## src/rtl/cube_frame_buffer_if.sv

```systemverilog
// Pillar write, commit and swap handshakes between the pattern engine, the
// frame buffer and the pillar-scan display, plus the front-frame view.
interface cube_frame_buffer_if;
    logic         wr_valid;
    logic         wr_ready;
    logic [5:0]   wr_addr;
    logic [7:0]   wr_data;
    logic         commit_valid;
    logic         commit_ready;
    logic         swap_sync;
    logic [511:0] frame_out;
    logic         swap_pending;
    logic [7:0]   frame_cnt;

    modport master (
        output wr_valid, wr_addr, wr_data, commit_valid, swap_sync,
        input  wr_ready, commit_ready, frame_out, swap_pending, frame_cnt
    );

    modport slave (
        input  wr_valid, wr_addr, wr_data, commit_valid, swap_sync,
        output wr_ready, commit_ready, frame_out, swap_pending, frame_cnt
    );
endinterface

```

## src/rtl/cube_frame_buffer.sv

```systemverilog
// Double-buffered 64-pillar frame store for the 8x8x8 cube. Frames are built in
// the back bank and swapped to the front only on the display's wrap pulse.
module cube_frame_buffer #(
    parameter int PILLARS       = 64,
    parameter bit CLEAR_ON_SWAP = 1'b1
) (
    input  logic              clk,
    input  logic              rst,
    cube_frame_buffer_if.slave bus
);

    typedef enum logic [1:0] {
        S_FILL,
        S_PENDING,
        S_CLEAR
    } state_t;

    state_t       r_state;
    state_t       w_nextState;
    logic         r_frontSel;
    logic [7:0]   r_frameCnt;
    logic [5:0]   r_clrCnt;
    logic [7:0]   r_bankA [0:PILLARS-1];
    logic [7:0]   r_bankB [0:PILLARS-1];

    logic         w_wrReady;
    logic         w_commitReady;
    logic         w_swapPending;
    logic         w_doSwap;
    logic         w_backWrEn;
    logic [5:0]   w_backAddr;
    logic [7:0]   w_backData;
    logic [511:0] w_frame;

    always_ff @(posedge clk) begin
        if (rst) begin
            r_state <= S_FILL;
        end else begin
            r_state <= w_nextState;
        end
    end

    // A commit accepted in FILL lands in PENDING, so a coincident swap_sync is never seen.
    always_comb begin
        w_nextState   = r_state;
        w_wrReady     = 1'b0;
        w_commitReady = 1'b0;
        w_swapPending = 1'b0;
        w_doSwap      = 1'b0;
        case (r_state)
            S_FILL: begin
                w_wrReady     = !rst;
                w_commitReady = !rst;
                if (bus.commit_valid && w_commitReady) begin
                    w_nextState = S_PENDING;
                end
            end
            S_PENDING: begin
                w_swapPending = 1'b1;
                if (bus.swap_sync) begin
                    w_doSwap    = 1'b1;
                    w_nextState = CLEAR_ON_SWAP ? S_CLEAR : S_FILL;
                end
            end
            S_CLEAR: begin
                if (r_clrCnt == 6'd63) begin
                    w_nextState = S_FILL;
                end
            end
            default: w_nextState = S_FILL;
        endcase
    end

    always_ff @(posedge clk) begin
        if (rst) begin
            r_frontSel <= 1'b0;
            r_frameCnt <= 8'd0;
            r_clrCnt   <= 6'd0;
        end else if (w_doSwap) begin
            r_frontSel <= ~r_frontSel;
            r_frameCnt <= r_frameCnt + 8'd1;
            r_clrCnt   <= 6'd0;
        end else if (r_state == S_CLEAR) begin
            r_clrCnt   <= r_clrCnt + 6'd1;
        end
    end

    // Only the back bank is ever addressed; the clear sweep reuses the write port.
    always_comb begin
        w_backWrEn = 1'b0;
        w_backAddr = bus.wr_addr;
        w_backData = bus.wr_data;
        if (r_state == S_CLEAR) begin
            w_backWrEn = 1'b1;
            w_backAddr = r_clrCnt;
            w_backData = 8'd0;
        end else if (r_state == S_FILL && bus.wr_valid) begin
            w_backWrEn = 1'b1;
        end
    end

    always_ff @(posedge clk) begin
        if (rst) begin
            for (int p = 0; p < PILLARS; p++) begin
                r_bankA[p] <= 8'd0;
                r_bankB[p] <= 8'd0;
            end
        end else if (w_backWrEn) begin
            if (r_frontSel) begin
                r_bankA[w_backAddr] <= w_backData;
            end else begin
                r_bankB[w_backAddr] <= w_backData;
            end
        end
    end

    always_comb begin
        w_frame = '0;
        for (int p = 0; p < PILLARS; p++) begin
            w_frame[8*p +: 8] = r_frontSel ? r_bankB[p] : r_bankA[p];
        end
    end

    assign bus.wr_ready     = w_wrReady;
    assign bus.commit_ready = w_commitReady;
    assign bus.swap_pending = w_swapPending;
    assign bus.frame_cnt    = r_frameCnt;
    assign bus.frame_out    = w_frame;

endmodule

```

## src/flat_wrapper.sv

```systemverilog
// flat-port wrapper written by rule: the top's interface ports become plain ports
module cube_frame_buffer_flat 
#(
    parameter int PILLARS       = 64,
    parameter bit CLEAR_ON_SWAP = 1'b1
)
  (clk, rst, bus_wr_valid, bus_wr_addr, bus_wr_data, bus_commit_valid, bus_swap_sync, bus_wr_ready, bus_commit_ready, bus_frame_out, bus_swap_pending, bus_frame_cnt);
  cube_frame_buffer_if bus_i ();
  input  logic clk;
  input  logic rst;
  input wire logic [$bits(bus_i.wr_valid)-1:0] bus_wr_valid;
  input wire logic [$bits(bus_i.wr_addr)-1:0] bus_wr_addr;
  input wire logic [$bits(bus_i.wr_data)-1:0] bus_wr_data;
  input wire logic [$bits(bus_i.commit_valid)-1:0] bus_commit_valid;
  input wire logic [$bits(bus_i.swap_sync)-1:0] bus_swap_sync;
  output wire logic [$bits(bus_i.wr_ready)-1:0] bus_wr_ready;
  output wire logic [$bits(bus_i.commit_ready)-1:0] bus_commit_ready;
  output wire logic [$bits(bus_i.frame_out)-1:0] bus_frame_out;
  output wire logic [$bits(bus_i.swap_pending)-1:0] bus_swap_pending;
  output wire logic [$bits(bus_i.frame_cnt)-1:0] bus_frame_cnt;
  assign bus_i.wr_valid = bus_wr_valid;
  assign bus_i.wr_addr = bus_wr_addr;
  assign bus_i.wr_data = bus_wr_data;
  assign bus_i.commit_valid = bus_commit_valid;
  assign bus_i.swap_sync = bus_swap_sync;
  assign bus_wr_ready = bus_i.wr_ready;
  assign bus_commit_ready = bus_i.commit_ready;
  assign bus_frame_out = bus_i.frame_out;
  assign bus_swap_pending = bus_i.swap_pending;
  assign bus_frame_cnt = bus_i.frame_cnt;
  cube_frame_buffer #(.PILLARS(PILLARS), .CLEAR_ON_SWAP(CLEAR_ON_SWAP)) u_core (.clk(clk), .rst(rst), .bus(bus_i));
endmodule
```

## config.mk

```make
export PLATFORM = ihp-sg13g2
export DESIGN_NAME = cube_frame_buffer_flat
export DESIGN_NICKNAME = d
export VERILOG_FILES = /design/src/rtl/cube_frame_buffer_if.sv /design/src/rtl/cube_frame_buffer.sv /design/src/flat_wrapper.sv
export SDC_FILE = /design/constraint.sdc
export NUM_CORES = 1
export LEC_CHECK = 0
export ABC_AREA = 1
export BUFFER_PORTS_ARGS = -buffer_cell sg13g2_buf_2
export CAP_MARGIN = 40
export CORE_ASPECT_RATIO = 0.75
export CORE_MARGIN = 20
export CORE_UTILIZATION = 54
export CTS_CLUSTER_DIAMETER = 120
export CTS_CLUSTER_SIZE = 4
export DETAILED_ROUTE_END_ITERATION = 12
export PLACE_DENSITY = 0.76
export SYNTH_ARGS = -nofsm -noshare
export SYNTH_HDL_FRONTEND = slang
export SYNTH_SLANG_ARGS = --single-unit
```

## constraint.sdc

```tcl
create_clock -name clk -period 3.3 [get_ports clk]
set_clock_uncertainty 0.15 [all_clocks]
set_input_delay 0.33 -clock clk [delete_from_list [all_inputs] [get_ports clk]]
set_output_delay 0.33 -clock clk [all_outputs]
set_load 0.03 [all_outputs]
```

==> flow_summary.json, run 1 <==
{
  "result_of_the_run": "complete, but fails checks",
  "violations": "fanout limit",
  "max_slew.worst_pin.slew_ns": 0.880,
  "design.final.nets": 7737,
  "initial_core_util_pct": 54.7,
  "vias_in_the_first_global_route": 48600,
  "tritoncts.num_buffers": 342,
  "pins_over_their_fanout_limit": 1,
  "postCtsSetupBuffers": 0,
  "fp.dieW_um": 540,
  "worst_ep_required_time_ns": 2.82,
  "synth.area.top_cells": "dfrbpq_1, nand3_1, mux2_1",
  "cts_tree": "built",
  "worst_ep_arrival_time_ns": 2.40,
  "fp.dieArea_mm2": 0.224,
  "grt.overflow.total": 0,
  "totalWireLength_um": 257000,
  "clock.fmax_mhz": 347,
  "fin_cells": 7734,
  "finalHoldViolCount": 0,
  "placed_cell_area_mm2": 0.108,
  "chipHeight_um": 415,
  "crit_path_end_kind": "output pin",
  "grt_util_all_layers_pct": 14.4,
  "core.rowCount": 98,
  "most-common-layout-cells": "nand3_1, dfrbpq_1, tiehi, nand2_1, buf_1",
  "synth_top_cell_by_area": "dfrbpq_1",
  "design.portCount": 542,
  "max-vdd-ir-drop_uv": 11200,
  "clk_transition_reported_paths_ns": 0.02,
  "clock_path_buffers": 4,
  "detail-route-antenna-nets": 0,
  "multi_input_comb_area_mm2": 0.0383,
  "antenna_violations_before_repair": 0,
  "syn_inst": 5707,
  "syn_avg_cell_area_um2": 17.7,
  "drive_gt1_share_pct": 13.8,
  "tap_cell_count": 0,
  "finalCriticalPeriod_ns": 2.88,
  "timing.setup.tns_ns": 0,
  "mappedNetlistArea_mm2": 0.101,
  "post-synth-top-area-fraction_pct": 50.4,
  "ys.flop_type": "dfrbpq_1",
  "leading_cell_type_in_the_layout_fill_and_taps_excluded": "nand3_1",
  "timing.final.crit_share_pct": 87.2,
  "worst_slew_margin_rel_pct": 64.9,
  "max_fo_critical_path": 8,
  "htree_num_levels": 6,
  "area.growth.synth_to_final_pct": 23.3,
  "cts_sinks": 1041,
  "postLayoutCellArea_mm2": 0.125,
  "yosys_warnings": 1,
  "routed-via-count": 47900,
  "drt_first_pass_iters": 5,
  "ys_ff_latch": 1041,
  "routed_wire_length_per_instance_um": 33.2,
  "viasPerCell": 6.19,
  "place.gp.congestion": 0.543,
  "final_hpwl_dp_um": 189000,
  "final-seq-area_mm2": 0.0510,
  "grt_first_pass_wirelength_um": 378000,
  "numPlacedInstances": 7372,
  "root_buffer": "buf_16",
  "report.final.setup_viol": 0,
  "yosys.cell_types.count": 26,
  "maximum_number_of_pins_on_one_net_before_global_route_repair": 17,
  "leakagePower_nw": 4740,
  "drv_cap": 0,
  "numPortBuffers": 541,
  "holdCritPathClass": "reg -> reg",
  "floorplan.core_area_mm2": 0.185,
  "finalMaxSlewViolations": 0,
  "startpoint_class": "flop",
  "fillers": 8348,
  "clk_latency_ns": 0.42,
  "power.density_mw_per_mm2": 319,
  "route.detailed.drc": 0,
  "worstSetupPathType": "reg -> out",
  "yosysSeqAreaShare_pct": 50.4,
  "detailedRoute.firstIterationViolations": 3326,
  "rsz_0062_raised_after_global_routing": "no"
}
==> layer usage <==
| layer | share of wire (%) | routed length, um | global-route usage, % |
|---|---|---|---|
| Metal4 | 5.9 | 15100 | 1.14 |
| Metal3 | 47 | 120000 | 24.5 |
| Metal5 | 0.14 | 370 | 0.0332 |
| Metal2 | 47 | 122000 | 32.7 |
==> worst paths after layout <==
kind                                              end  slack (ns)  depth (start not counted)                  start
worst max-delay path                 bus_frame_out[6]        0.42                          8      u_core.r_frontSel
worst min-delay path            u_core.r_bankB[10][5]        0.14                          2  u_core.r_bankB[10][5]
worst max register to register  u_core.r_bankB[32][1]        0.46                         12      u_core.r_state[1]
worst min register to register  u_core.r_bankB[10][5]        0.14                          2  u_core.r_bankB[10][5]
==> sequential cells by signal, summed over array words and instances (netlist names) <==
name and cells:
u_core.r_frontSel 1, u_core.r_state 2, u_core.bus.frame_cnt 8, u_core.r_clrCnt 6, u_core.r_bankA 512, u_core.r_bankB 512
==> metrics by stage <==
stage,setup WS (ns),total power (W),util (%),hold slack (ns)
2_1_floorplan,1.82,0.0182,-,0.119
3_3_place_gp,0.595,0.0185,58.6,0.128
3_5_place_dp,0.494,0.0185,58.6,0.132
4_1_cts,0.299,0.0396,67.4,0.0735
5_1_grt,0.172,0.0404,67.4,0.0819
6_report,0.422,0.0397,67.4,0.137
==> Yosys cell counts (15+ instances only) <==
| library cell | number |
|---|---|
| nand3_1 | 2183 |
| nor3_1 | 15 |
| buf_16 | 44 |
| nand2_1 | 1040 |
| dfrbpq_1 | 1041 |
| buf_8 | 160 |
| nor2_1 | 22 |
| buf_4 | 162 |
| nand2_2 | 15 |
| buf_2 | 268 |
| buf_1 | 97 |
| mux2_1 | 512 |
| nor2_2 | 83 |
==> critical path, stage by stage, from the launching register on <==
cell and delay (ns):
dfrbpq_1 0.29, buf_2 0.23, buf_2 0.20, buf_2 0.18, buf_1 0.22, buf_1 0.23, buf_1 0.26, mux2_1 0.22
buf_2 0.13
==> logic make-up after synthesis <==
group	count (synthesis)	share of synthesized area, %
AO/OA/AOI/OAI	9	0.0807
buffers and inverters	763	11.7
flip-flops	1041	50.4
multiplexers	512	9.19
other	1	0.00718
AND/OR/NAND/NOR	3381	28.6
==> layout make-up <==
| cell class | count | area share [%] |
|---|---|---|
| sequential | 1041 | 40.9 |
| multi-input combinational | 3902 | 30.7 |
| clock buffer | 357 | 13.0 |
| timing repair buffer | 1358 | 8.87 |
| tie | 1041 | 6.06 |
| inverter | 32 | 0.439 |
| clock inverter | 2 | 0.0102 |
| antenna | 1 | 0.00437 |
==> timing repair <==
item	in CTS	in global routing
resized for setup	0	0
endpoints found under the hold margin	2	0
hold buffers	2	0
endpoints found under the setup margin	0	0
==> where the power goes <==
group          switching (W)  internal [W]
Sequential         0.0000138        0.0172
Combinational       0.000956      0.000294
Clock                0.00561        0.0157
Total                0.00658        0.0331
Power figures use the tool's default switching activity.
==> run 2, diff against run 1 <==
--- a/config.mk
+++ b/config.mk
@@ -14,7 +14,8 @@
 export CTS_CLUSTER_DIAMETER = 120
 export CTS_CLUSTER_SIZE = 4
 export DETAILED_ROUTE_END_ITERATION = 12
-export PLACE_DENSITY = 0.76
+export PLACE_DENSITY = 0.79
+export SLEW_MARGIN = 0
 export SYNTH_ARGS = -nofsm -noshare
 export SYNTH_HDL_FRONTEND = slang
 export SYNTH_SLANG_ARGS = --single-unit
==> constraint.sdc (replaced) <==
create_clock -name clk -period 2.5 [get_ports clk]
set_clock_uncertainty 0.15 [all_clocks]
set_input_delay 0.25 -clock clk [delete_from_list [all_inputs] [get_ports clk]]
set_output_delay 0.25 -clock clk [all_outputs]
set_load 0.03 [all_outputs]
==> run 2 against run 1 <==
  * The flow still finishes with violations (fanout limit)
  * Critical path type is now reg -> reg
  * Combinational power is 39% higher
  * Power is 32% higher
  * Global-route usage is 0.34 points higher
  * Flip-flop and latch count stayed put
  * Hold slack better by 0.0013 ns
  * Register-to-register slack worse by 0.32 ns
  * Routed wire length is 2.5% higher
  * First-iteration DRC count is 7.5% higher
  * Final area is 1.2% higher
  * Count of clock-buffer cells in the layout stayed put
==> flow_summary.json, run 2 (synthesis results as in run 1) <==
{
  "result_of_the_run": "complete, but fails checks",
  "violations": "fanout limit",
  "max_fo_critical_path": 8,
  "metal3_length_um": 122000,
  "cts_sinks": 1041,
  "chipHeight_um": 415,
  "floorplan.core_area_mm2": 0.185,
  "routed.top_layer": "Metal5",
  "switchingPower_w": 0.00869,
  "clk_latency_ns": 0.43,
  "numPlacedInstances": 7486,
  "detail-route-antenna-nets": 0,
  "hp-start": "u_core.r_bankB[56][0]",
  "internal_pwr_total_w": 0.0438,
  "finalHoldViolCount": 0,
  "timing.hold.worst_path_depth": 2,
  "initial_core_util_pct": 54.7,
  "finalCriticalPeriod_ns": 2.36,
  "max_slew.worst_pin.slew_ns": 0.480,
  "tap_cell_count": 0,
  "clock.fmax_mhz": 423,
  "fp.dieW_um": 540,
  "route.detailed.drc": 0,
  "cts_tree": "built",
  "r2r_cells": 8,
  "final_hpwl_dp_um": 193000,
  "vias_in_the_first_global_route": 49100,
  "viasPerCell": 6.22,
  "drv_cap": 0,
  "area.growth.synth_to_final_pct": 24.8,
  "worst_slew_margin_rel_pct": 80.9,
  "hold_end": "u_core.r_bankB[56][0]",
  "tritoncts.num_buffers": 342,
  "power.density_mw_per_mm2": 416,
  "core.rowCount": 98,
  "design.portCount": 542,
  "r2r-start": "u_core.r_state[0]",
  "most-common-layout-cells": "nand3_1, dfrbpq_1, tiehi, nand2_1, buf_1",
  "report.final.setup_viol": 0,
  "num_antenna_cells": 0,
  "finalCoreUtilization_pct": 68.2,
  "timing.setup.tns_ns": 0,
  "timing.final.crit_share_pct": 94.5,
  "drive_gt1_share_pct": 15.1,
  "grt_first_pass_wirelength_um": 386000,
  "clock_path_buffers": 4,
  "htree_num_levels": 6,
  "finalMaxSlewViolations": 0,
  "worst_ep_required_time_ns": 2.66,
  "r2r_end": "u_core.r_bankB[17][1]",
  "routed_wire_length_per_instance_um": 33.5,
  "wl_metal2_um": 126000,
  "place.gp.congestion": 0.550,
  "drt_first_pass_iters": 5,
  "power.sequential.fraction_pct": 43.2,
  "pins_over_their_fanout_limit": 1,
  "startpoint_class": "flop",
  "crit_path_end_kind": "flop",
  "power.share.switching_pct": 16.6,
  "fin_cells": 7854,
  "grt_util_all_layers_pct": 14.7,
  "numPortBuffers": 541,
  "worst_ep_arrival_time_ns": 2.52,
  "combinationalPowerShare_pct": 3.3,
  "totalWireLength_um": 263000,
  "routed-via-count": 48800,
  "holdCritPathClass": "reg -> reg",
  "fp.dieArea_mm2": 0.224,
  "rrSetupSlack_ns": 0.14,
  "leakagePower_nw": 4700,
  "root_buffer": "buf_16",
  "maximum_number_of_pins_on_one_net_before_global_route_repair": 17,
  "worstSetupPathType": "reg -> reg",
  "detailedRoute.firstIterationViolations": 3574,
  "max-vdd-ir-drop_uv": 21600,
  "leading_cell_type_in_the_layout_fill_and_taps_excluded": "nand3_1",
  "metal4RoutedLength_um": 14800,
  "grt.overflow.total": 0,
  "antenna_violations_before_repair": 1,
  "design.final.nets": 7858,
  "clk_transition_reported_paths_ns": 0.02,
  "p_clk_share_pct": 53.5
}
-- run 2: through the flow --
| stage | setup WS [ns] | instance area, um^2 | power [W] | hold WS (ns) |
|---|---|---|---|---|
| final | 0.138 | 126000 | 0.0525 | 0.139 |
| after global routing | -0.000385 | 126000 | 0.0534 | 0.0634 |
| after CTS | 0.000471 | 126000 | 0.0524 | 0.0236 |
| after detailed placement | 0.103 | 110000 | 0.0245 | 0.133 |
| after global placement | 0.158 | 110000 | 0.0245 | 0.128 |
| after floorplan | 1.03 | 109000 | 0.0241 | 0.119 |
-- run 2: final cells by class --
cell class	count	area, um^2
clock buffer	357	16200
clock inverter	2	12.7
fill	8096	58800
inverter	32	548
multi-input combinational	3902	38300
sequential	1041	51000
tie	1041	7560
timing repair buffer	1479	12500
-- run 2: worst max path at each step --
stage / start / end / slack (ns) / cells after the start
6_report: u_core.r_state[0] / u_core.r_bankB[17][1] / 0.14 / 8
4_1_cts: u_core.r_frontSel / bus_frame_out[136] / 0.0005 / 7
3_3_place_gp: u_core.r_state[0] / u_core.r_bankA[17][1] / 0.16 / 8
5_1_grt: u_core.r_state[0] / u_core.r_bankB[51][2] / -0.0004 / 10
3_5_place_dp: u_core.r_state[0] / u_core.r_bankA[43][0] / 0.10 / 10
2_1_floorplan: u_core.r_state[0] / u_core.r_bankA[35][4] / 1.03 / 16
-- run 2: critical path: stages (launching register included) --
cell,delay (ns)
dfrbpq_1,0.33
nor2_2,0.16
buf_1,0.24
nor2b_1,0.45
buf_2,0.30
buf_4,0.17
buf_1,0.22
nand3_1,0.16
nand2_1,0.06
-- run 2: routing by layer --
| metal | GRT usage (%) | up-vias |
|---|---|---|
| Metal2 | 34.3 | 22900 |
| Metal4 | 0.780 | 75 |
| Metal1 | - | 23600 |
| Metal5 | 0.0952 | - |
| Metal3 | 24.7 | 2252 |
-- run 2: power groups by stage --
stage	logic [W]	registers [W]	clock network [W]
6_report	0.00174	0.0227	0.0281
5_1_grt	0.00188	0.0227	0.0288
4_1_cts	0.00168	0.0227	0.0280
3_5_place_dp	0.00165	0.0228	0
3_3_place_gp	0.00164	0.0228	0
2_1_floorplan	0.00125	0.0228	0
-- run 2: timing repair --
item,4_1_cts,5_1_grt
hold buffers,4,0
endpoints found under the hold margin,8,0
pin swaps,0,12
gates resized for setup,9,13
setup endpoints to repair,58,122
setup buffers,0,5
